The PDK used here is IHP SG13G2 with a modified .lib file: the timing, capacitance and power values were changed, while the .lef, .gds and wire RC files are unchanged. All results below are for the modified .lib, and differ from what the original PDK gives.

$ cat config.mk
export PLATFORM = ihp-sg13g2
export DESIGN_NAME = blue_diamond_collect
export DESIGN_NICKNAME = d
export VERILOG_FILES = /design/src/rtl/diamond_pkg.sv /design/src/rtl/bbox_overlap.sv /design/src/rtl/blue_diamond_collect.sv
export SDC_FILE = /design/constraint.sdc
export NUM_CORES = 1
export LEC_CHECK = 0
export BUFFER_PORTS_ARGS = -buffer_cell sg13g2_buf_2
export CAP_MARGIN = 20
export CORE_UTILIZATION = 44
export DETAILED_ROUTE_END_ITERATION = 10
export GPL_TIMING_DRIVEN = 0
export LIB_FILES = /design/modified/sg13g2_stdcell_typ_1p20V_25C.lib
export PLACE_DENSITY = 0.59
export SLEW_MARGIN = 40
export SYNTH_ARGS = -nofsm -noshare
export SYNTH_HDL_FRONTEND = slang
export SYNTH_HIERARCHICAL = 1
export SYNTH_SLANG_ARGS = --single-unit
$ cat constraint.sdc
create_clock -name Clk -period 7 [get_ports Clk]
set_input_delay 0.7 -clock Clk [delete_from_list [all_inputs] [get_ports Clk]]
set_output_delay 0.7 -clock Clk [all_outputs]
set_load 0.02 [all_outputs]
$ cat src/rtl/diamond_pkg.sv
// Level-1 blue diamond placement table, sprite size and the collection scan FSM encoding.
// Shared by the collection tracker and, later, the red diamond and hazard trackers.
package diamond_pkg;

    localparam int BLUE_DIAM_NUM = 4;
    localparam int DIAM_SIZE     = 20;

    localparam logic [9:0] BLUE_DIAM_X [BLUE_DIAM_NUM] = '{10'd458, 10'd120, 10'd300, 10'd560};
    localparam logic [9:0] BLUE_DIAM_Y [BLUE_DIAM_NUM] = '{10'd408, 10'd300, 10'd180, 10'd60};

    typedef enum logic [1:0] {
        IDLE = 2'd0,
        SCAN = 2'd1,
        DONE = 2'd2
    } diam_scan_t;

endpackage

$ cat src/rtl/bbox_overlap.sv
// Combinational axis-aligned box overlap test between two top-left-anchored boxes.
// Touching edges are not an overlap; 11-bit sums keep corner+size from wrapping.
module bbox_overlap #(
    parameter int A_W = 20,
    parameter int A_H = 28,
    parameter int B_W = 20,
    parameter int B_H = 20
) (
    input  logic [9:0] i_a_x,
    input  logic [9:0] i_a_y,
    input  logic [9:0] i_b_x,
    input  logic [9:0] i_b_y,
    output logic       o_hit
);

    logic [10:0] w_ax;
    logic [10:0] w_ay;
    logic [10:0] w_bx;
    logic [10:0] w_by;

    assign w_ax = {1'b0, i_a_x};
    assign w_ay = {1'b0, i_a_y};
    assign w_bx = {1'b0, i_b_x};
    assign w_by = {1'b0, i_b_y};

    assign o_hit = (w_ax < w_bx + 11'(B_W)) &&
                   (w_bx < w_ax + 11'(A_W)) &&
                   (w_ay < w_by + 11'(B_H)) &&
                   (w_by < w_ay + 11'(A_H));

endmodule

$ cat src/rtl/blue_diamond_collect.sv
// Once per frame, scans the blue diamond table against the water player's box and latches eaten flags.
// A scan takes NUM_DIAM+1 cycles; frame strobes arriving while a scan is running are dropped.
module blue_diamond_collect
    import diamond_pkg::*;
#(
    parameter int NUM_DIAM = BLUE_DIAM_NUM,
    parameter int PLAYER_W = 20,
    parameter int PLAYER_H = 28
) (
    input  logic                Clk,
    input  logic                Reset,
    input  logic                frame_clk,
    input  logic                level_restart,
    input  logic [9:0]          water_x,
    input  logic [9:0]          water_y,
    output logic [NUM_DIAM-1:0] is_diamond_eat,
    output logic [3:0]          eat_count,
    output logic                collect_pulse,
    output logic                scan_busy
);

    localparam int IDX_W = (NUM_DIAM > 1) ? $clog2(NUM_DIAM) : 1;

    logic                r_sync0;
    logic                r_sync1;
    logic                r_sync1_d;
    logic                r_frame_edge;

    diam_scan_t          r_state;
    logic [IDX_W-1:0]    r_idx;
    logic [9:0]          r_px;
    logic [9:0]          r_py;
    logic [NUM_DIAM-1:0] r_eaten;
    logic [3:0]          r_count;
    logic                r_pulse;

    logic                w_hit;

    // frame_clk is asynchronous to Clk: two-flop synchronizer, then a registered rising-edge strobe.
    always_ff @(posedge Clk) begin
        if (Reset) begin
            r_sync0      <= 1'b0;
            r_sync1      <= 1'b0;
            r_sync1_d    <= 1'b0;
            r_frame_edge <= 1'b0;
        end else begin
            r_sync0      <= frame_clk;
            r_sync1      <= r_sync0;
            r_sync1_d    <= r_sync1;
            r_frame_edge <= r_sync1 & ~r_sync1_d;
        end
    end

    bbox_overlap #(
        .A_W (PLAYER_W),
        .A_H (PLAYER_H),
        .B_W (DIAM_SIZE),
        .B_H (DIAM_SIZE)
    ) u_overlap (
        .i_a_x (r_px),
        .i_a_y (r_py),
        .i_b_x (BLUE_DIAM_X[r_idx]),
        .i_b_y (BLUE_DIAM_Y[r_idx]),
        .o_hit (w_hit)
    );

    always_ff @(posedge Clk) begin
        if (Reset || level_restart) begin
            r_state <= IDLE;
            r_idx   <= '0;
            r_px    <= '0;
            r_py    <= '0;
            r_eaten <= '0;
            r_count <= '0;
            r_pulse <= 1'b0;
        end else begin
            r_pulse <= 1'b0;
            case (r_state)
                IDLE: begin
                    if (r_frame_edge) begin
                        r_idx   <= '0;
                        r_px    <= water_x;
                        r_py    <= water_y;
                        r_state <= SCAN;
                    end
                end
                SCAN: begin
                    // Already-eaten diamonds are skipped so revisiting one never re-pulses.
                    if (w_hit && !r_eaten[r_idx]) begin
                        r_eaten[r_idx] <= 1'b1;
                        r_pulse        <= 1'b1;
                        if (r_count < 4'(NUM_DIAM)) begin
                            r_count <= r_count + 4'd1;
                        end
                    end
                    if (r_idx == IDX_W'(NUM_DIAM - 1)) begin
                        r_state <= DONE;
                    end else begin
                        r_idx <= r_idx + 1'b1;
                    end
                end
                DONE: begin
                    r_state <= IDLE;
                end
                default: begin
                    r_state <= IDLE;
                end
            endcase
        end
    end

    assign is_diamond_eat = r_eaten;
    assign eat_count      = r_count;
    assign collect_pulse  = r_pulse;
    assign scan_busy      = (r_state != IDLE);

endmodule

$ cat ihp-sg13g2_excerpts/config.mk
# Excerpt of ihp-sg13g2/config.mk
# A value set with ?= is a default, which the design's own settings replace.
export DONT_USE_CELLS += \
sg13g2_lgcp_1 \
sg13g2_sighold \
sg13g2_slgcp_1 \
sg13g2_dfrbp_2
export MIN_ROUTING_LAYER    ?= Metal2
export MAX_ROUTING_LAYER    ?= Metal5
$ cat ihp-sg13g2_excerpts/tech.lef
# Excerpt of ihp-sg13g2/lef/sg13g2_tech.lef
LAYER Metal2
  TYPE ROUTING ;
  DIRECTION VERTICAL ;
  PITCH 0.48 ;
  WIDTH 0.20 ;
END Metal2
LAYER Metal3
  TYPE ROUTING ;
  DIRECTION HORIZONTAL ;
  PITCH 0.42 ;
  WIDTH 0.20 ;
END Metal3
LAYER Metal4
  TYPE ROUTING ;
  DIRECTION VERTICAL ;
  PITCH 0.48 ;
  WIDTH 0.20 ;
END Metal4
LAYER Metal5
  TYPE ROUTING ;
  DIRECTION HORIZONTAL ;
  PITCH 0.42 ;
  WIDTH 0.20 ;
END Metal5
# Excerpt of ihp-sg13g2/lef/sg13g2_stdcell.lef
SITE CoreSite
  CLASS CORE ;
  SIZE 0.48 BY 3.78 ;
END CoreSite
$ cat ihp-sg13g2_excerpts/setRC.tcl
# Excerpt of ihp-sg13g2/setRC.tcl
# Resistance in kohm and capacitance in pF, per um of wire. Final timing uses extracted values instead.
set_layer_rc -layer Metal2 -resistance 2.53519E-03 -capacitance 1.69121E-04
set_layer_rc -layer Metal3 -resistance 1.54329E-03 -capacitance 1.82832E-04
set_layer_rc -layer Metal4 -resistance 6.31424E-04 -capacitance 1.66454E-04
set_layer_rc -layer Metal5 -resistance 6.84051E-04 -capacitance 8.57431E-05
set_wire_rc -signal -resistance 2.07259E-03 -capacitance 1.73072E-04
set_wire_rc -clock -resistance 2.48603E-03 -capacitance 1.44812E-04
$ cat ihp-sg13g2_excerpts/modified/cells.lib
/* modified .lib (not the original values) */
/* Excerpt of the modified library that the flow read. It holds, for a selection of cell families,
   the type with the most instances after synthesis (run 1). It also covers part of the worst setup
   path after synthesis (run 1). Delay tables are given for some arcs of that path, cut to the rows
   and columns near its slews and loads. Where several tables fit an arc's edges, the slowest sets
   its delay; tables that set no delay on this path are left out. Further tables are examples, with
   their first few index points only. Other cells, attributes and tables are omitted. */
/* /design/modified/sg13g2_stdcell_typ_1p20V_25C.lib (modified) */
library (sg13g2_stdcell_typ_1p20V_25C) {
  delay_model : table_lookup;
  capacitive_load_unit (1,pf);
  leakage_power_unit : "1pW";
  time_unit : "1ns";
  voltage_unit : "1V";
  input_threshold_pct_fall : 50;
  input_threshold_pct_rise : 50;
  nom_voltage : 1.2;
  output_threshold_pct_fall : 50;
  output_threshold_pct_rise : 50;
  slew_lower_threshold_pct_fall : 20;
  slew_lower_threshold_pct_rise : 20;
  slew_upper_threshold_pct_fall : 80;
  slew_upper_threshold_pct_rise : 80;
  power_lut_template (POWER_7x7ds1) {
    variable_1 : input_transition_time;
    variable_2 : total_output_net_capacitance;
  }
  lu_table_template (TIMING_DELAY_7x7ds1) {
    variable_1 : input_net_transition;
    variable_2 : total_output_net_capacitance;
  }
  power_lut_template (passive_POWER_7x1ds1) {
    variable_1 : input_transition_time;
  }
  cell (sg13g2_a21oi_1) {
    area : 9.072;
    cell_leakage_power : 60.6728;
    pin (Y) {
      direction : "output";
      function : "!((A1*A2)+B1)";
      internal_power () {
        related_pin : "B1";
        rise_power (POWER_7x7ds1) {
          index_1 ("0.0186, 0.0966, 0.174");
          index_2 ("0.001, 0.0234, 0.039");
          values ( \
            "0.0039686, 0.00476042, 0.00468738", \
            "0.00386341, 0.00432002, 0.00440501", \
            "0.00413593, 0.00418455, 0.00428985" \
          );
        }
      }
    }
    pin (A1) {
      direction : "input";
      capacitance : 0.00328517;
      rise_capacitance : 0.00325465;
      fall_capacitance : 0.00331569;
    }
    pin (A2) {
      direction : "input";
      capacitance : 0.00332394;
      rise_capacitance : 0.00337444;
      fall_capacitance : 0.00327344;
    }
    pin (B1) {
      direction : "input";
      capacitance : 0.00313734;
      rise_capacitance : 0.00321419;
      fall_capacitance : 0.00306049;
    }
  }
  cell (sg13g2_a221oi_1) {
    area : 14.5152;
    pin (Y) {
      direction : "output";
      function : "!((A1*A2)+(B1*B2)+C1)";
      timing () {
        related_pin : "C1";
        timing_sense : negative_unate;
        timing_type : combinational;
        when : "(A1 * !A2 * !B1 * !B2)";
        cell_fall (TIMING_DELAY_7x7ds1) {
          index_1 ("0.0966, 0.174, 0.3294, 0.6408");
          index_2 ("0.001, 0.0234");
          values ( \
            "0.0663139, 0.162603", \
            "0.0842828, 0.208922", \
            "0.107749, 0.278792", \
            "0.138093, 0.380621" \
          );
        }
      }
    }
    pin (A1) {
      direction : "input";
      capacitance : 0.00323354;
      rise_capacitance : 0.00320596;
      fall_capacitance : 0.00326112;
    }
    pin (A2) {
      direction : "input";
      capacitance : 0.00327269;
      rise_capacitance : 0.00332533;
      fall_capacitance : 0.00322007;
    }
    pin (B1) {
      direction : "input";
      capacitance : 0.00318774;
      rise_capacitance : 0.00317867;
      fall_capacitance : 0.00319681;
    }
    pin (B2) {
      direction : "input";
      capacitance : 0.00329244;
      rise_capacitance : 0.00336292;
      fall_capacitance : 0.00322197;
    }
    pin (C1) {
      direction : "input";
      capacitance : 0.00311293;
      rise_capacitance : 0.00319737;
      fall_capacitance : 0.00302849;
    }
  }
  cell (sg13g2_and2_1) {
    area : 9.072;
    cell_leakage_power : 100.455;
    pin (X) {
      direction : "output";
      function : "(A*B)";
    }
    pin (A) {
      direction : "input";
      capacitance : 0.00264426;
      rise_capacitance : 0.00264614;
      fall_capacitance : 0.00264237;
    }
    pin (B) {
      direction : "input";
      capacitance : 0.00263756;
      rise_capacitance : 0.00269308;
      fall_capacitance : 0.00258205;
    }
  }
  cell (sg13g2_and3_1) {
    area : 12.7008;
    pin (X) {
      direction : "output";
      function : "(A*B*C)";
      timing () {
        related_pin : "B";
        timing_sense : positive_unate;
        timing_type : combinational;
        cell_rise (TIMING_DELAY_7x7ds1) {
          index_1 ("0.0186, 0.0966, 0.174, 0.3294");
          index_2 ("0.001, 0.0234, 0.039");
          values ( \
            "0.142711, 0.251384, 0.314895", \
            "0.186885, 0.296595, 0.36016", \
            "0.219681, 0.331789, 0.395496", \
            "0.268599, 0.385188, 0.448752" \
          );
        }
      }
    }
    pin (A) {
      direction : "input";
      capacitance : 0.00263715;
      rise_capacitance : 0.00262974;
      fall_capacitance : 0.00264454;
    }
    pin (B) {
      direction : "input";
      capacitance : 0.00261499;
      rise_capacitance : 0.00265879;
      fall_capacitance : 0.00257118;
    }
    pin (C) {
      direction : "input";
      capacitance : 0.00262338;
      rise_capacitance : 0.00267967;
      fall_capacitance : 0.00256708;
    }
  }
  cell (sg13g2_buf_1) {
    area : 7.2576;
    cell_leakage_power : 49.6426;
    pin (X) {
      direction : "output";
      function : "A";
    }
    pin (A) {
      direction : "input";
      capacitance : 0.00224076;
      rise_capacitance : 0.0022698;
      fall_capacitance : 0.00221171;
    }
  }
  cell (sg13g2_buf_8) {
    area : 23.5872;
    pin (X) {
      direction : "output";
      function : "A";
      timing () {
        related_pin : "A";
        timing_sense : positive_unate;
        timing_type : combinational;
        cell_rise (TIMING_DELAY_7x7ds1) {
          index_1 ("0.0186, 0.0966");
          index_2 ("0.001, 0.1872");
          values ( \
            "0.0776599, 0.178908", \
            "0.130213, 0.233096" \
          );
        }
      }
    }
    pin (A) {
      direction : "input";
      capacitance : 0.00848012;
      rise_capacitance : 0.00862176;
      fall_capacitance : 0.00833849;
    }
  }
  cell (sg13g2_dfrbpq_1) {
    area : 48.9888;
    cell_leakage_power : 204.206;
    pin (Q) {
      direction : "output";
      function : "IQ";
      timing () {
        related_pin : "CLK";
        timing_sense : non_unate;
        timing_type : rising_edge;
        cell_fall (TIMING_DELAY_7x7ds1) {
          index_1 ("0.0186, 0.0966");
          index_2 ("0.0234, 0.039, 0.0648");
          values ( \
            "0.24885, 0.29004, 0.358022", \
            "0.293755, 0.335108, 0.403054" \
          );
        }
      }
    }
    pin (CLK) {
      direction : "input";
      capacitance : 0.00268659;
      rise_capacitance : 0.00288027;
      fall_capacitance : 0.00246063;
      internal_power () {
        rise_power (passive_POWER_7x1ds1) {
          index_1 ("0.0186, 0.0966, 0.174");
          values ( \
            "0.012041, 0.0116199, 0.0116487" \
          );
        }
      }
    }
    pin (D) {
      direction : "input";
      capacitance : 0.00137703;
      rise_capacitance : 0.00136724;
      fall_capacitance : 0.00138683;
    }
    pin (RESET_B) {
      direction : "input";
      capacitance : 0.00493406;
      rise_capacitance : 0.00494369;
      fall_capacitance : 0.00492603;
    }
    ff (IQ,IQN) {
      clear : "RESET_B'";
      clocked_on : "CLK";
      next_state : "D";
    }
  }
  cell (sg13g2_inv_1) {
    area : 5.4432;
    cell_leakage_power : 27.7214;
    pin (Y) {
      direction : "output";
      function : "!(A)";
      timing () {
        related_pin : "A";
        timing_sense : negative_unate;
        timing_type : combinational;
        cell_rise (TIMING_DELAY_7x7ds1) {
          index_1 ("0.0966, 0.174, 0.3294, 0.6408, 1.263");
          index_2 ("0.0234, 0.039, 0.0648");
          values ( \
            "0.15795, 0.213704, 0.302499", \
            "0.199677, 0.261934, 0.354582", \
            "0.264228, 0.342753, 0.450493", \
            "0.357974, 0.463846, 0.60469", \
            "0.478874, 0.630944, 0.8223" \
          );
        }
      }
    }
    pin (A) {
      direction : "input";
      capacitance : 0.00212191;
      rise_capacitance : 0.00216021;
      fall_capacitance : 0.00208363;
    }
  }
  cell (sg13g2_mux2_1) {
    area : 18.144;
    cell_leakage_power : 130.56;
    pin (X) {
      direction : "output";
      function : "(!S*A0)+(S*A1)";
      timing () {
        related_pin : "S";
        timing_sense : negative_unate;
        timing_type : combinational;
        when : "(A0 * !A1)";
        cell_rise (TIMING_DELAY_7x7ds1) {
          index_1 ("0.0966, 0.174, 0.3294, 0.6408");
          index_2 ("0.001, 0.0234");
          values ( \
            "0.196499, 0.288036", \
            "0.223836, 0.315339", \
            "0.262638, 0.354225", \
            "0.316293, 0.408194" \
          );
        }
      }
    }
    pin (A0) {
      direction : "input";
      capacitance : 0.00247469;
      rise_capacitance : 0.00251248;
      fall_capacitance : 0.00243689;
    }
    pin (A1) {
      direction : "input";
      capacitance : 0.0025673;
      rise_capacitance : 0.00260494;
      fall_capacitance : 0.00252966;
    }
    pin (S) {
      direction : "input";
      capacitance : 0.00449478;
      rise_capacitance : 0.00453597;
      fall_capacitance : 0.00445359;
    }
  }
  cell (sg13g2_nand2_1) {
    area : 7.2576;
    cell_leakage_power : 36.5605;
    pin (Y) {
      direction : "output";
      function : "!(A*B)";
      timing () {
        related_pin : "A";
        timing_sense : negative_unate;
        timing_type : combinational;
        cell_fall (TIMING_DELAY_7x7ds1) {
          index_1 ("0.0966, 0.174, 0.3294, 0.6408");
          index_2 ("0.0234, 0.039, 0.0648");
          values ( \
            "0.271582, 0.37749, 0.550358", \
            "0.329965, 0.443112, 0.618951", \
            "0.421734, 0.554471, 0.747005", \
            "0.557149, 0.726512, 0.958498" \
          );
        }
      }
      internal_power () {
        related_pin : "B";
        rise_power (POWER_7x7ds1) {
          index_1 ("0.0186, 0.0966, 0.174");
          index_2 ("0.001, 0.0234");
          values ( \
            "0.0033184, 0.00356939", \
            "0.00305888, 0.00333781", \
            "0.00325679, 0.0032329" \
          );
        }
      }
    }
    pin (A) {
      direction : "input";
      capacitance : 0.00236646;
      rise_capacitance : 0.00240066;
      fall_capacitance : 0.00233226;
    }
    pin (B) {
      direction : "input";
      capacitance : 0.00244206;
      rise_capacitance : 0.00253874;
      fall_capacitance : 0.00234536;
    }
  }
  cell (sg13g2_nor2_1) {
    area : 7.2576;
    cell_leakage_power : 49.7541;
    pin (Y) {
      direction : "output";
      function : "!(A+B)";
    }
    pin (A) {
      direction : "input";
      capacitance : 0.00273661;
      rise_capacitance : 0.00271096;
      fall_capacitance : 0.00276226;
    }
    pin (B) {
      direction : "input";
      capacitance : 0.00262715;
      rise_capacitance : 0.00269349;
      fall_capacitance : 0.00256081;
    }
  }
  cell (sg13g2_nor4_1) {
    area : 10.8864;
    pin (Y) {
      direction : "output";
      function : "!(A+B+C+D)";
      timing () {
        related_pin : "B";
        timing_sense : negative_unate;
        timing_type : combinational;
        cell_rise (TIMING_DELAY_7x7ds1) {
          index_1 ("0.174, 0.3294");
          index_2 ("0.001, 0.0234");
          values ( \
            "0.264335, 0.735442", \
            "0.305234, 0.804808" \
          );
        }
      }
    }
    pin (A) {
      direction : "input";
      capacitance : 0.00268807;
      rise_capacitance : 0.00265716;
      fall_capacitance : 0.00271898;
    }
    pin (B) {
      direction : "input";
      capacitance : 0.0027027;
      rise_capacitance : 0.00269448;
      fall_capacitance : 0.00271091;
    }
    pin (C) {
      direction : "input";
      capacitance : 0.0026751;
      rise_capacitance : 0.00268755;
      fall_capacitance : 0.00266263;
    }
    pin (D) {
      direction : "input";
      capacitance : 0.00254933;
      rise_capacitance : 0.00263201;
      fall_capacitance : 0.00246666;
    }
  }
  cell (sg13g2_o21ai_1) {
    area : 9.072;
    cell_leakage_power : 63.32;
    pin (Y) {
      direction : "output";
      function : "!((A1+A2)*B1)";
      timing () {
        related_pin : "B1";
        timing_sense : negative_unate;
        timing_type : combinational;
        when : "(!A1 * A2)";
        cell_fall (TIMING_DELAY_7x7ds1) {
          index_1 ("0.0186, 0.0966, 0.174");
          index_2 ("0.001, 0.0234, 0.039");
          values ( \
            "0.0311432, 0.127929, 0.193479", \
            "0.0523451, 0.168203, 0.234739", \
            "0.0636036, 0.202631, 0.27368" \
          );
        }
      }
    }
    pin (A1) {
      direction : "input";
      capacitance : 0.00259609;
      rise_capacitance : 0.00266742;
      fall_capacitance : 0.00252477;
    }
    pin (A2) {
      direction : "input";
      capacitance : 0.00257226;
      rise_capacitance : 0.00271621;
      fall_capacitance : 0.00242832;
    }
    pin (B1) {
      direction : "input";
      capacitance : 0.00247142;
      rise_capacitance : 0.00254071;
      fall_capacitance : 0.00240212;
    }
  }
  cell (sg13g2_or3_1) {
    area : 12.7008;
    cell_leakage_power : 85.3461;
    pin (X) {
      direction : "output";
      function : "(A+B+C)";
      timing () {
        related_pin : "A";
        timing_sense : positive_unate;
        timing_type : combinational;
        cell_rise (TIMING_DELAY_7x7ds1) {
          index_1 ("0.0186, 0.0966");
          index_2 ("0.001, 0.0234");
          values ( \
            "0.12072, 0.247208", \
            "0.197177, 0.324402" \
          );
        }
      }
    }
    pin (A) {
      direction : "input";
      capacitance : 0.00197161;
      rise_capacitance : 0.00197966;
      fall_capacitance : 0.00196358;
    }
    pin (B) {
      direction : "input";
      capacitance : 0.001921;
      rise_capacitance : 0.00194893;
      fall_capacitance : 0.00189307;
    }
    pin (C) {
      direction : "input";
      capacitance : 0.00182634;
      rise_capacitance : 0.00189954;
      fall_capacitance : 0.00175315;
    }
  }
  cell (sg13g2_tiehi) {
    area : 7.2576;
    cell_leakage_power : 39.4849;
    pin (L_HI) {
      direction : "output";
      function : "1";
    }
  }
  cell (sg13g2_xnor2_1) {
    area : 14.5152;
    cell_leakage_power : 142.18;
    pin (Y) {
      direction : "output";
      function : "!(A^B)";
      timing () {
        related_pin : "A";
        timing_sense : non_unate;
        timing_type : combinational;
        cell_rise (TIMING_DELAY_7x7ds1) {
          index_1 ("0.0186, 0.0966");
          index_2 ("0.001, 0.0234");
          values ( \
            "0.055484, 0.190143", \
            "0.0835766, 0.222955" \
          );
        }
      }
    }
    pin (A) {
      direction : "input";
      capacitance : 0.00416012;
      rise_capacitance : 0.00418469;
      fall_capacitance : 0.00413556;
    }
    pin (B) {
      direction : "input";
      capacitance : 0.00376535;
      rise_capacitance : 0.00378111;
      fall_capacitance : 0.00374959;
    }
  }
}
(results with the modified .lib)
# --- Use of the excerpt's cells after synthesis (run 1) ---
synth_cell_usage:
  columns: ["lib_cell", "count", "total_area_um2"]
  rows:
  - ["nand2_1", 59, 428.2]
  - ["a21oi_1", 40, 362.9]
  - ["dfrbpq_1", 37, 1812.6]
  - ["o21ai_1", 33, 299.4]
  - ["nor2_1", 30, 217.7]
  - ["inv_1", 22, 119.8]
  - ["a221oi_1", 11, 159.7]
  - ["and2_1", 10, 90.7]
  - ["xnor2_1", 9, 130.6]
  - ["buf_1", 8, 58.1]
  - ["buf_8", 5, 117.9]
  - ["mux2_1", 5, 90.7]
  - ["and3_1", 4, 50.8]
  - ["or3_1", 3, 38.1]
  - ["nor4_1", 2, 21.8]
  - ["tiehi", 1, 7.3]
  - ["types not in the excerpt (20)", 114, 1215.2]
  - ["all cells", 393, 5221.4]

# --- Slew, load and delay along the worst setup path after synthesis (run 1) ---
# Ideal clock, no wire load.
synth_path_start:
  path_type: "reg2reg"
  launch_clk_at_ns: 0.0000
synth_arcs:
  columns: ["lib_cell", "arc", "edges", "input_slew_ns", "fanout", "load_cap_pF", "arc_delay_ns", "t_out_ns"]
  rows:
  - ["dfrbpq_1", "CLK -> Q", "rise -> fall", 0.0000, 12, 0.0341, 0.2663, 0.2663]
  - ["inv_1", "A -> Y", "fall -> rise", 0.1314, 16, 0.0406, 0.2411, 0.5074]
  - ["nand2_1", "A -> Y", "rise -> fall", 0.2242, 17, 0.0485, 0.5461, 1.0535]
  - ["inv_1", "A -> Y", "fall -> rise", 0.4903, 10, 0.0278, 0.3386, 1.3921]
  - ["nand3_1", "C -> Y", "rise -> fall", 0.2717, 4, 0.0088, 0.2822, 1.6743]
  - ["nor4_1", "B -> Y", "fall -> rise", 0.2479, 1, 0.0032, 0.3313, 2.0056]
  - ["a221oi_1", "C1 -> Y", "rise -> fall", 0.2315, 2, 0.0059, 0.1240, 2.1296]
  - ["a221oi_1", "A1 -> Y", "fall -> rise", 0.1288, 1, 0.0025, 0.2077, 2.3373]
  - ["o21ai_1", "B1 -> Y", "rise -> fall", 0.1393, 1, 0.0030, 0.0702, 2.4075]
  - ["a221oi_1", "C1 -> Y", "fall -> rise", 0.0526, 1, 0.0027, 0.1131, 2.5207]
  - ["and3_1", "B -> X", "rise -> rise", 0.1404, 1, 0.0026, 0.2135, 2.7342]
  - ["and3_1", "A -> X", "rise -> rise", 0.0475, 1, 0.0086, 0.1836, 2.9177]
  - ["buf_8", "A -> X", "rise -> rise", 0.0784, 8, 0.0236, 0.1304, 3.0481]
  - ["nand4_1", "B -> Y", "rise -> fall", 0.0389, 1, 0.0044, 0.1733, 3.2214]
  - ["mux2_1", "S -> X", "fall -> rise", 0.1745, 1, 0.0014, 0.2255, 3.4468]
synth_path_end:
  arrival_time_ns: 3.4468
  required_time_ns: 6.8564
  setup_slack_ns: 3.4095

(results with the modified .lib)
==> summary.md, run 1 <==
| Metric | Value |
|---|---|
| Tapcell count | `0` |
| Share of layout cells above drive strength 1 | `12.6%` |
| Initial cell density of the core | `45.5%` |
| Number of input and output port buffers inserted | `33` |
| Number of cell rows | `28` |
| Global routing's busiest layer | `Metal2` |
| Critical Path Source Type | `flop` |
| Antenna violations before repair | `0` |
| Power Density | `73.4 mW/mm^2` |
| HPWL reported at the end of detailed placement | `8.65 mm` |
| Total gr overflow | `0` |
| Sequential Power Share | `68.3%` |
| Synth-to-layout area growth | `19.3%` |
| Endpoints failing hold | `0` |
| Die area | `0.0207 sq mm` |
| Number of max-fanout violations in the final report | `0` |
| Avg Synthesized Cell Area | `13.3 sq um` |
| Number of placed instances with taps included | `502` |
| Hold Worst Slack | `0.302 ns` |
| Max_cap viols | `0` |
| Sw Share | `14.3%` |
| Die extent in x | `144 um` |
| Quantity of hold-fixing buffers added after cts | `0` |
| Final net count | `537` |
| Total negative setup slack | `0 ns` |
| Via count of the first global-routing pass | `3023` |
| Synth Cell Area | `0.00522 sq mm` |
| Drc violations | `0` |
| Latest clock arrival within the worst-skew pair | `0.34 ns` |
| Net Switching | `65.1 uW` |
| Tot GR Track Use | `7.37%` |
| Unrepaired setup endpoints after global routing | `no` |
| Gpl congestion | `0.494` |
| Max-Slew Margin vs Limit | `82.8%` |
| Violation count after the first detailed-routing iteration | `257` |
| CTS-repair resized insts | `0` |
| Crit path max-delay cell type | `sg13g2_nor4_1` |
| First-pass GRT wire length | `17.4 mm` |
| Sequential-to-total area share from yosys stat | `34.7%` |
| Core footprint | `0.0115 sq mm` |
| Final cycle utilization of the critical path | `65.2%` |
| Req. time, crit path | `7.19 ns` |
| Antenna-violating nets left | `0` |
| LEAKAGE | `221 nW` |
| Via-per-instance ratio | `5.80` |
| Proportion of power drawn by combinational gates | `5.8%` |
| Routed length per instance | `21.0 um` |
| Transition at the pin with the smallest max-transition slack | `0.431 ns` |
| Setup violations, final | `0` |
| Maximum number of buffers from clock root to sink | `2` |
| Number of diodes | `0` |
| Unique cell type count in the Yosys netlist | `36` |
| Critical path's most frequent cell | `sg13g2_buf_1` |
| Detailed-router iteration count before antenna repair | `4` |
| Routed wire length | `10.8 mm` |
| Final std cells w/o fill | `514` |
| Result of the run | `finished, final reports clean` |
| Ports | `34` |
| Flops & latches, synth | `37` |
| TritonCTS Buffers | `9` |
| Sinks on Clock Net | `37` |
| Maximum fanout count along the critical path | `8` |
| Max Freq | `0.219 GHz` |
| Die Y-Extent | `144 um` |
| Category of the worst setup path capture point | `flop` |
| Cell at the root of the clock tree | `sg13g2_buf_4` |
| Yosys Warn Count | `4` |
| Largest net degree at the start of global routing | `11` |
| Worst vdd rail ir drop | `0.919 mV` |
| CTS H-Tree Depth | `3` |
| Post CTS Setup Buffer Count | `0` |
| Internal power | `392 uW` |
| Global-route Metal4 utilization | `0.0679%` |
| Clock tree from TritonCTS | `built` |
| Critical path arrival | `4.76 ns` |
| Metal2 track utilization from global routing | `17.8%` |
| Cells after synthesis | `393` |
| Clock network fraction of design power | `25.8%` |
| Final worst-path setup slack | `2.43 ns` |
| Top_reg_cell synth | `sg13g2_dfrbpq_1` |
| Post-Place Worst Slack | `2.54 ns` |
| Metal3 usage | `12.3%` |
| Final setup skew | `0.00738 ns` |
| HP Class | `reg2reg` |
| Final-report max-slew violation count | `0` |
| Clock period minus final worst setup slack | `4.57 ns` |
| Ordered cell list for the critical path | `buf_1 -> inv_1 -> buf_1 -> nand2_1 -> buf_1 -> buf_1 -> inv_1 -> buf_1 -> nand3_1 -> nor4_1 -> a221oi_1 -> a221oi_1 -> o21ai_1 -> a221oi_1 -> and3_1 -> and3_1 -> buf_8 -> nand4_1 -> mux2_1` |
| Clock slew seen by the registers of the worst setup and hold paths | `0.06 ns` |
| Critical Setup Path Class | `reg2reg` |
| Number of vias after detailed routing | `2983` |
| CP peak stage delay | `0.37 ns` |
## Yosys cell counts (8+ instances only)
library cell	n	area, sq um
sg13g2_o21ai_1	33	299
sg13g2_and2_1	10	90.7
sg13g2_xnor2_1	9	131
sg13g2_a21o_1	10	127
sg13g2_nand2_1	59	428
sg13g2_a21oi_1	40	363
sg13g2_a221oi_1	11	160
sg13g2_nand3_1	11	99.8
sg13g2_inv_1	22	120
sg13g2_nand2b_1	18	163
sg13g2_buf_1	8	58.1
sg13g2_dfrbpq_1	37	1810
sg13g2_nor2_1	30	218
sg13g2_nor2b_1	22	200
sg13g2_nand4_1	9	98.0
sg13g2_a22oi_1	12	130
## metrics by stage
stage / total power, mW / utilization (%) / instance area, sq um
floorplan: 0.335 / - / 5550
detailed placement: 0.344 / 52.9 / 6070
global placement: 0.343 / 50.9 / 5850
CTS: 0.460 / 54.3 / 6230
global route: 0.472 / 54.3 / 6230
finish: 0.457 / 54.3 / 6230
## worst max-delay path: cells and delay by family, from the launching register on
family / cells / cell delay (ns)
AOI/OAI and AO/OA: 4 / 0.63
buffers and inverters: 8 / 1.73
DFF: 1 / 0.22
muxes: 1 / 0.23
and+or+nand+nor: 6 / 1.62
## final timing paths
kind                    startpoint                        end  slack, ns  cells past startpoint
max          r_idx[0]$_SDFFE_PP0P_  eat_count[1]$_SDFFE_PP0P_       2.43                     19
min reg2reg   r_sync1_d$_SDFF_PP0_    r_frame_edge$_SDFF_PP0_       0.30                      1
max reg2reg  r_idx[0]$_SDFFE_PP0P_  eat_count[1]$_SDFFE_PP0P_       2.43                     19
min           r_sync1_d$_SDFF_PP0_    r_frame_edge$_SDFF_PP0_       0.30                      1
## registers in the layout, indices dropped and copies added (netlist names)
register,count
r_py,10
collect_pulse,1
r_frame_edge,1
eat_count,4
r_sync1,1
r_idx,2
is_diamond_eat,4
r_px,10
r_state,2
r_sync0,1
r_sync1_d,1
## per-layer routing
metal / share of wire, % / wire, um
Metal3: 46 / 5010
Metal5: 0 / 0
Metal4: 2.1 / 228
Metal2: 51 / 5550
## cell families after synthesis
logic type      share of synthesized area [%]
simple gates                             30.5
compound gates                           21.5
buf+inv                                  7.68
flops                                    34.7
xor+xnor                                 3.61
mux                                      1.74
other cells                             0.278
## power by group through the flow
| stage | sequential, mW | clock [mW] | combinational (mW) |
|---|---|---|---|
| 2_1_floorplan | 0.318 | 0 | 0.0168 |
| 3_3_place_gp | 0.318 | 0 | 0.0246 |
| 3_5_place_dp | 0.318 | 0 | 0.0260 |
| 4_1_cts | 0.312 | 0.122 | 0.0261 |
| 5_1_grt | 0.312 | 0.131 | 0.0299 |
| 6_report | 0.312 | 0.118 | 0.0267 |
## layout make-up
| cell class | instances | area, sq um |
|---|---|---|
| repair buffers | 64 | 524 |
| multi-input cells | 312 | 2990 |
| flip-flops and latches | 37 | 1810 |
| plain buffers | 20 | 281 |
| inverters | 22 | 120 |
| clock buffers | 12 | 158 |
| fillers | 697 | 5250 |
| tie cells | 47 | 341 |
## placed cells by master, fill, tap and decap left out, types with 9 or more instances in the layout
| master | netlist | layout |
|---|---|---|
| sg13g2_a221oi_1 | 11 | 11 |
| sg13g2_and2_1 | 10 | 10 |
| sg13g2_buf_1 | 8 | 39 |
| sg13g2_a21oi_1 | 40 | 40 |
| sg13g2_tielo | 1 | 10 |
| sg13g2_o21ai_1 | 33 | 33 |
| sg13g2_dfrbpq_1 | 37 | 37 |
| sg13g2_a21o_1 | 10 | 10 |
| sg13g2_nor2b_1 | 22 | 22 |
| sg13g2_a22oi_1 | 12 | 12 |
| sg13g2_nand2_1 | 59 | 59 |
| sg13g2_tiehi | 1 | 37 |
| sg13g2_nand3_1 | 11 | 11 |
| sg13g2_nand2b_1 | 18 | 18 |
| sg13g2_xnor2_1 | 9 | 9 |
| sg13g2_buf_2 | 5 | 41 |
| sg13g2_nor2_1 | 30 | 30 |
| sg13g2_inv_1 | 22 | 22 |
| sg13g2_nand4_1 | 9 | 9 |
| sg13g2_buf_4 | 1 | 10 |
(Power assumes the default switching activity.)
==> run 2: changes to the inputs <==
Settings changed: PLACE_DENSITY 0.59 to 0.61.
Clock period 7 ns to 4.05 ns, I/O delays scaled along.
(results with the modified .lib)
==> summary.md, run 2 (synthesis gave the netlist of run 1 again) <==
| Metric | Value |
|---|---|
| Result of the run | `finished, final reports clean` |
| Number of max-fanout violations in the final report | `0` |
| Die extent in x | `144 um` |
| HPWL reported at the end of detailed placement | `8.45 mm` |
| Die Y-Extent | `144 um` |
| End of the worst register-to-register path | `eat_count[1]$_SDFFE_PP0P_` |
| Via-per-instance ratio | `5.71` |
| Hold path depth | `2` |
| Latest clock arrival within the worst-skew pair | `0.33 ns` |
| Category of the worst setup path capture point | `flop` |
| Detailed-router iteration count before antenna repair | `4` |
| Hold Worst Slack | `0.284 ns` |
| Initial cell density of the core | `45.5%` |
| Clock period minus final worst setup slack | `3.68 ns` |
| Worst Hold Launch | `Reset` |
| Violation count after the first detailed-routing iteration | `259` |
| Number of vias after detailed routing | `2946` |
| Cell at the root of the clock tree | `sg13g2_buf_4` |
| Final setup skew | `0.0128 ns` |
| Routed length per instance | `20.5 um` |
| Worst vdd rail ir drop | `1.64 mV` |
| First-pass GRT wire length | `17.8 mm` |
| Sinks on Clock Net | `37` |
| Antenna-violating nets left | `0` |
| Critical Path Source Type | `flop` |
| Final net count | `539` |
| Most common cell after layout, fill and taps aside | `sg13g2_nand2_1` |
| Leading cell types in the layout, fill and taps excluded | `sg13g2_nand2_1 (57), sg13g2_buf_2 (47), sg13g2_a21oi_1 (40)` |
| Drc violations | `0` |
| Clock slew seen by the registers of the worst setup and hold paths | `0.06 ns` |
| Via count of the first global-routing pass | `3116` |
| TritonCTS Buffers | `9` |
| HP Class | `in2reg` |
| Final-report max-slew violation count | `0` |
| Number of cell rows | `28` |
| Post-placement cell area | `0.00607 sq mm` |
| Number of diodes | `0` |
| Critical Setup Path Class | `reg2reg` |
| Tot GR Track Use | `7.43%` |
| Antenna violations before repair | `0` |
| CTS H-Tree Depth | `3` |
| Critical path arrival | `3.87 ns` |
| Tapcell count | `0` |
| Worst min-delay path endpoint | `r_sync0$_SDFF_PP0_` |
| Endpoints failing hold | `0` |
| Largest net degree at the start of global routing | `11` |
| Number of placed instances with taps included | `502` |
| Die area | `0.0207 sq mm` |
| Maximum fanout count along the critical path | `8` |
| Max-Slew Margin vs Limit | `83.8%` |
| Final cycle utilization of the critical path | `91.0%` |
| Transition at the pin with the smallest max-transition slack | `0.406 ns` |
| Ports | `34` |
| LEAKAGE | `221 nW` |
| Power Density | `126 mW/mm^2` |
| Synth-to-layout area growth | `20.3%` |
| Req. time, crit path | `4.24 ns` |
| Max_cap viols | `0` |
| Largest registers ranked by flip-flop count | `r_px (10), r_py (10)` |
| Share of layout cells above drive strength 1 | `14.5%` |
| Clock tree from TritonCTS | `built` |
| Core footprint | `0.0115 sq mm` |
| Gpl congestion | `0.488` |
| Power, Total | `789 uW` |
| Maximum number of buffers from clock root to sink | `2` |
| Setup violations, final | `0` |
| FF-to-FF setup slack | `0.37 ns` |
| Final std cells w/o fill | `516` |
| Unrepaired setup endpoints after global routing | `no` |
| Cells on worst reg2reg path | `19` |
| Finished layout cell area | `0.00628 sq mm` |
| Number of input and output port buffers inserted | `33` |
| Worst R2R Start | `r_idx[0]$_SDFFE_PP0P_` |
| Total gr overflow | `0` |
| Max Freq | `0.271 GHz` |
| Fill count | `695` |
| CP startpoint | `r_idx[0]$_SDFFE_PP0P_` |
| Routed wire length | `10.6 mm` |
## run 2: cell count changes in the layout (fill, tap and decap cells not counted)
cell,change
sg13g2_nor4_2,+1
sg13g2_buf_2,+6
sg13g2_nor4_1,-1
sg13g2_buf_4,+1
sg13g2_nand2_2,+2
sg13g2_nand2_1,-2
sg13g2_buf_1,-5
## run 2: worst max-delay path: stages, from the launching register on
cell and delay [ns]:
sg13g2_dfrbpq_1 0.22, sg13g2_buf_2 0.16, sg13g2_inv_1 0.08, sg13g2_buf_2 0.19
sg13g2_nand2_2 0.14, sg13g2_buf_2 0.20, sg13g2_inv_1 0.11, sg13g2_buf_2 0.22
sg13g2_nand3_1 0.23, sg13g2_buf_1 0.18, sg13g2_o21ai_1 0.10, sg13g2_nand4_1 0.20
sg13g2_a221oi_1 0.27, sg13g2_o21ai_1 0.08, sg13g2_a221oi_1 0.15, sg13g2_and3_1 0.26
sg13g2_and3_1 0.21, sg13g2_buf_8 0.14, sg13g2_nand4_1 0.19, sg13g2_mux2_1 0.24
## run 2: final cells by class
| class | count | area [sq um] | area share [%] |
|---|---|---|---|
| tie cells | 47 | 341 | 5.43 |
| clock buffers | 12 | 158 | 2.51 |
| flip-flops and latches | 37 | 1810 | 28.9 |
| plain buffers | 20 | 281 | 4.48 |
| multi-input cells | 312 | 3010 | 47.9 |
| repair buffers | 66 | 557 | 8.87 |
| inverters | 22 | 120 | 1.91 |
## run 2: timing repair
item                                    in CTS  in global routing
endpoints found under the hold margin        0                  0
setup buffers                                1                  1
pin swaps                                    1                  3
gates resized for setup                      4                  7
hold buffers                                 0                  0
endpoints found under the setup margin       3                  8
## run 2: where the power goes
| part | total (mW) | switching, mW | internal, mW |
|---|---|---|---|
| logic | 0.0463 | 0.0216 | 0.0247 |
| registers | 0.540 | 0.00112 | 0.539 |
| clock network | 0.203 | 0.0890 | 0.114 |
## run 2: routing by layer
metal	global-route usage, %	share of wire, %	wire, um	vias up
Metal5	0	0	0	-
Metal4	0.0905	3.4	361	0
Metal3	12.5	47	4970	65
Metal1	-	-	-	1574
Metal2	17.7	50	5240	1307
## run 2: worst max-delay path by stage
stage | to | slack (ns) | depth (start not counted)
after floorplan | eat_count[1]$_SDFFE_PP0P_ | 0.46 | 14
after global placement | eat_count[1]$_SDFFE_PP0P_ | -0.60 | 14
after detailed placement | eat_count[1]$_SDFFE_PP0P_ | -0.08 | 18
after CTS | eat_count[1]$_SDFFE_PP0P_ | 0.07 | 18
after global routing | eat_count[1]$_SDFFE_PP0P_ | 0.001 | 18
final | eat_count[1]$_SDFFE_PP0P_ | 0.37 | 19
## run 2: through the flow
step / TNS [ns] / util (%) / worst slack [ns]
3_3_place_gp: -3.71 / 50.9 / -0.601
3_5_place_dp: -0.147 / 52.9 / -0.0834
4_1_cts: 0 / 54.4 / 0.0700
2_1_floorplan: 0 / - / 0.460
5_1_grt: 0 / 54.7 / 0.00122
6_report: 0 / 54.7 / 0.366
==> run 3: changes to the inputs <==
Settings changed: PLACE_DENSITY 0.61 to 0.65.
(results with the modified .lib)
==> summary.md, run 3 (synthesis gave the netlist of run 1 again) <==
| Metric | Value |
|---|---|
| Result of the run | `finished, final reports clean` |
| Worst min-delay path endpoint | `r_sync1$_SDFF_PP0_` |
| Leading cell types in the layout, fill and taps excluded | `sg13g2_nand2_1 (57), sg13g2_buf_2 (43), sg13g2_a21oi_1 (40)` |
| Number of vias after detailed routing | `2949` |
| Critical Path Source Type | `flop` |
| Max-Slew Margin vs Limit | `83.6%` |
| HPWL reported at the end of detailed placement | `8.46 mm` |
| Latest clock arrival within the worst-skew pair | `0.34 ns` |
| Unrepaired setup endpoints after global routing | `no` |
| Largest net degree at the start of global routing | `11` |
| Tapcell count | `0` |
| Global routing's busiest layer | `Metal2` |
| Critical path arrival | `3.86 ns` |
| Number of max-fanout violations in the final report | `0` |
| Endpoints failing hold | `0` |
| Max_cap viols | `0` |
| Most common cell after layout, fill and taps aside | `sg13g2_nand2_1` |
| Final setup skew | `0.00639 ns` |
| Hold Worst Slack | `0.280 ns` |
| Worst Hold Launch | `Reset` |
| HP Class | `in2reg` |
| Drc violations | `0` |
| Worst vdd rail ir drop | `1.39 mV` |
| Number of input and output port buffers inserted | `33` |
| Die extent in x | `144 um` |
| Clock period minus final worst setup slack | `3.69 ns` |
| Synth-to-layout area growth | `21.2%` |
| Metal3 usage | `11.5%` |
| Final worst-path setup slack | `0.361 ns` |
| Maximum fanout count along the critical path | `8` |
| TritonCTS Buffers | `9` |
| CTS H-Tree Depth | `3` |
| Share of layout cells above drive strength 1 | `14.3%` |
| Maximum number of buffers from clock root to sink | `2` |
| First-pass GRT wire length | `17.4 mm` |
| Metal2 track utilization from global routing | `18.4%` |
| Category of the worst setup path capture point | `flop` |
| Setup violations, final | `0` |
| Ports | `34` |
| Gpl congestion | `0.505` |
| End of the worst register-to-register path | `eat_count[2]$_SDFFE_PP0P_` |
| Critical Setup Path Class | `reg2reg` |
| Cells on worst reg2reg path | `20` |
| Number of diodes | `0` |
| Detailed-router iteration count before antenna repair | `4` |
| Hold path depth | `2` |
| Cell at the root of the clock tree | `sg13g2_buf_4` |
| Global-route Metal4 utilization | `0.113%` |
| Violation count after the first detailed-routing iteration | `187` |
| Routed wire length | `10.7 mm` |
| Via count of the first global-routing pass | `3031` |
| Post-Place Worst Slack | `-0.139 ns` |
| Total negative setup slack | `0 ns` |
| Clock slew seen by the registers of the worst setup and hold paths | `0.06 ns` |
| Die area | `0.0207 sq mm` |
| Tot GR Track Use | `7.32%` |
| Largest registers ranked by flip-flop count | `r_px (10), r_py (10)` |
| Final std cells w/o fill | `518` |
| Initial cell density of the core | `45.5%` |
| Final cycle utilization of the critical path | `91.1%` |
| Number of cell rows | `28` |
| Max Freq | `0.271 GHz` |
| Number of placed instances with taps included | `503` |
| Via-per-instance ratio | `5.69` |
| Routed length per instance | `20.7 um` |
| Req. time, crit path | `4.22 ns` |
| Die Y-Extent | `144 um` |
| Antenna-violating nets left | `0` |
| Antenna violations before repair | `0` |
| Core footprint | `0.0115 sq mm` |
| Final-report max-slew violation count | `0` |
| Transition at the pin with the smallest max-transition slack | `0.411 ns` |
| Final net count | `541` |
| Total gr overflow | `0` |
| LEAKAGE | `219 nW` |
| Power Density | `124 mW/mm^2` |
| Worst R2R Start | `r_idx[0]$_SDFFE_PP0P_` |
| Sinks on Clock Net | `37` |
| Clock tree from TritonCTS | `built` |
| FF-to-FF setup slack | `0.36 ns` |
-- run 3: layout make-up --
class / count / area [sq um]
timing repair buffer: 68 / 604
fill: 707 / 5150
sequential: 37 / 1810
buffer: 20 / 281
multi-input combinational: 312 / 3010
tie: 47 / 341
inverter: 22 / 120
clock buffer: 12 / 158
-- run 3: worst max-delay path by stage --
stage | cells past startpoint | endpoint | start
2_1_floorplan | 14 | eat_count[1]$_SDFFE_PP0P_ | r_idx[0]$_SDFFE_PP0P_
3_5_place_dp | 18 | eat_count[1]$_SDFFE_PP0P_ | r_idx[0]$_SDFFE_PP0P_
6_report | 20 | eat_count[2]$_SDFFE_PP0P_ | r_idx[0]$_SDFFE_PP0P_
5_1_grt | 20 | eat_count[1]$_SDFFE_PP0P_ | r_idx[0]$_SDFFE_PP0P_
4_1_cts | 19 | eat_count[2]$_SDFFE_PP0P_ | r_idx[0]$_SDFFE_PP0P_
3_3_place_gp | 14 | eat_count[1]$_SDFFE_PP0P_ | r_idx[0]$_SDFFE_PP0P_
-- run 3: through the flow --
step                total power [mW]  utilization [%]  instance area, sq um
global placement               0.592             50.9                  5850
detailed placement             0.594             53.0                  6080
finish                         0.786             55.1                  6330
global route                   0.811             55.1                  6330
CTS                            0.792             54.5                  6250
floorplan                      0.578                -                  5550
-- run 3: power breakdown --
group          internal [mW]  total (mW)  switching, mW
clock                  0.114       0.199         0.0854
sequential             0.539       0.540        0.00119
combinational         0.0249      0.0465         0.0216
total                  0.678       0.786          0.108
-- run 3: routing by layer --
metal	wire [um]	share of wire, %
Metal5	0	0
Metal3	4780	45
Metal2	5620	52
Metal4	347	3.2
-- run 3: what timing repair did --
item / CTS / global route
setup buffers: 1 / 2
gates cloned: 0 / 0
resized for setup: 3 / 11
endpoints found under the setup margin: 4 / 8
hold buffers: 0 / 0
pin swaps: 1 / 4
-- run 3: critical path: stages (launching register included) --
cell	delay, ns
sg13g2_dfrbpq_1	0.22
sg13g2_buf_2	0.17
sg13g2_inv_1	0.09
sg13g2_buf_4	0.19
sg13g2_nand2_2	0.11
sg13g2_buf_8	0.15
sg13g2_buf_2	0.14
sg13g2_inv_1	0.12
sg13g2_buf_8	0.16
sg13g2_nand3_1	0.22
sg13g2_buf_1	0.18
sg13g2_o21ai_1	0.09
sg13g2_nand4_1	0.21
sg13g2_a221oi_1	0.24
sg13g2_o21ai_1	0.09
sg13g2_a221oi_1	0.13
sg13g2_and3_1	0.26
sg13g2_and3_1	0.21
sg13g2_buf_8	0.14
sg13g2_nand4_1	0.24
sg13g2_a21oi_1	0.17
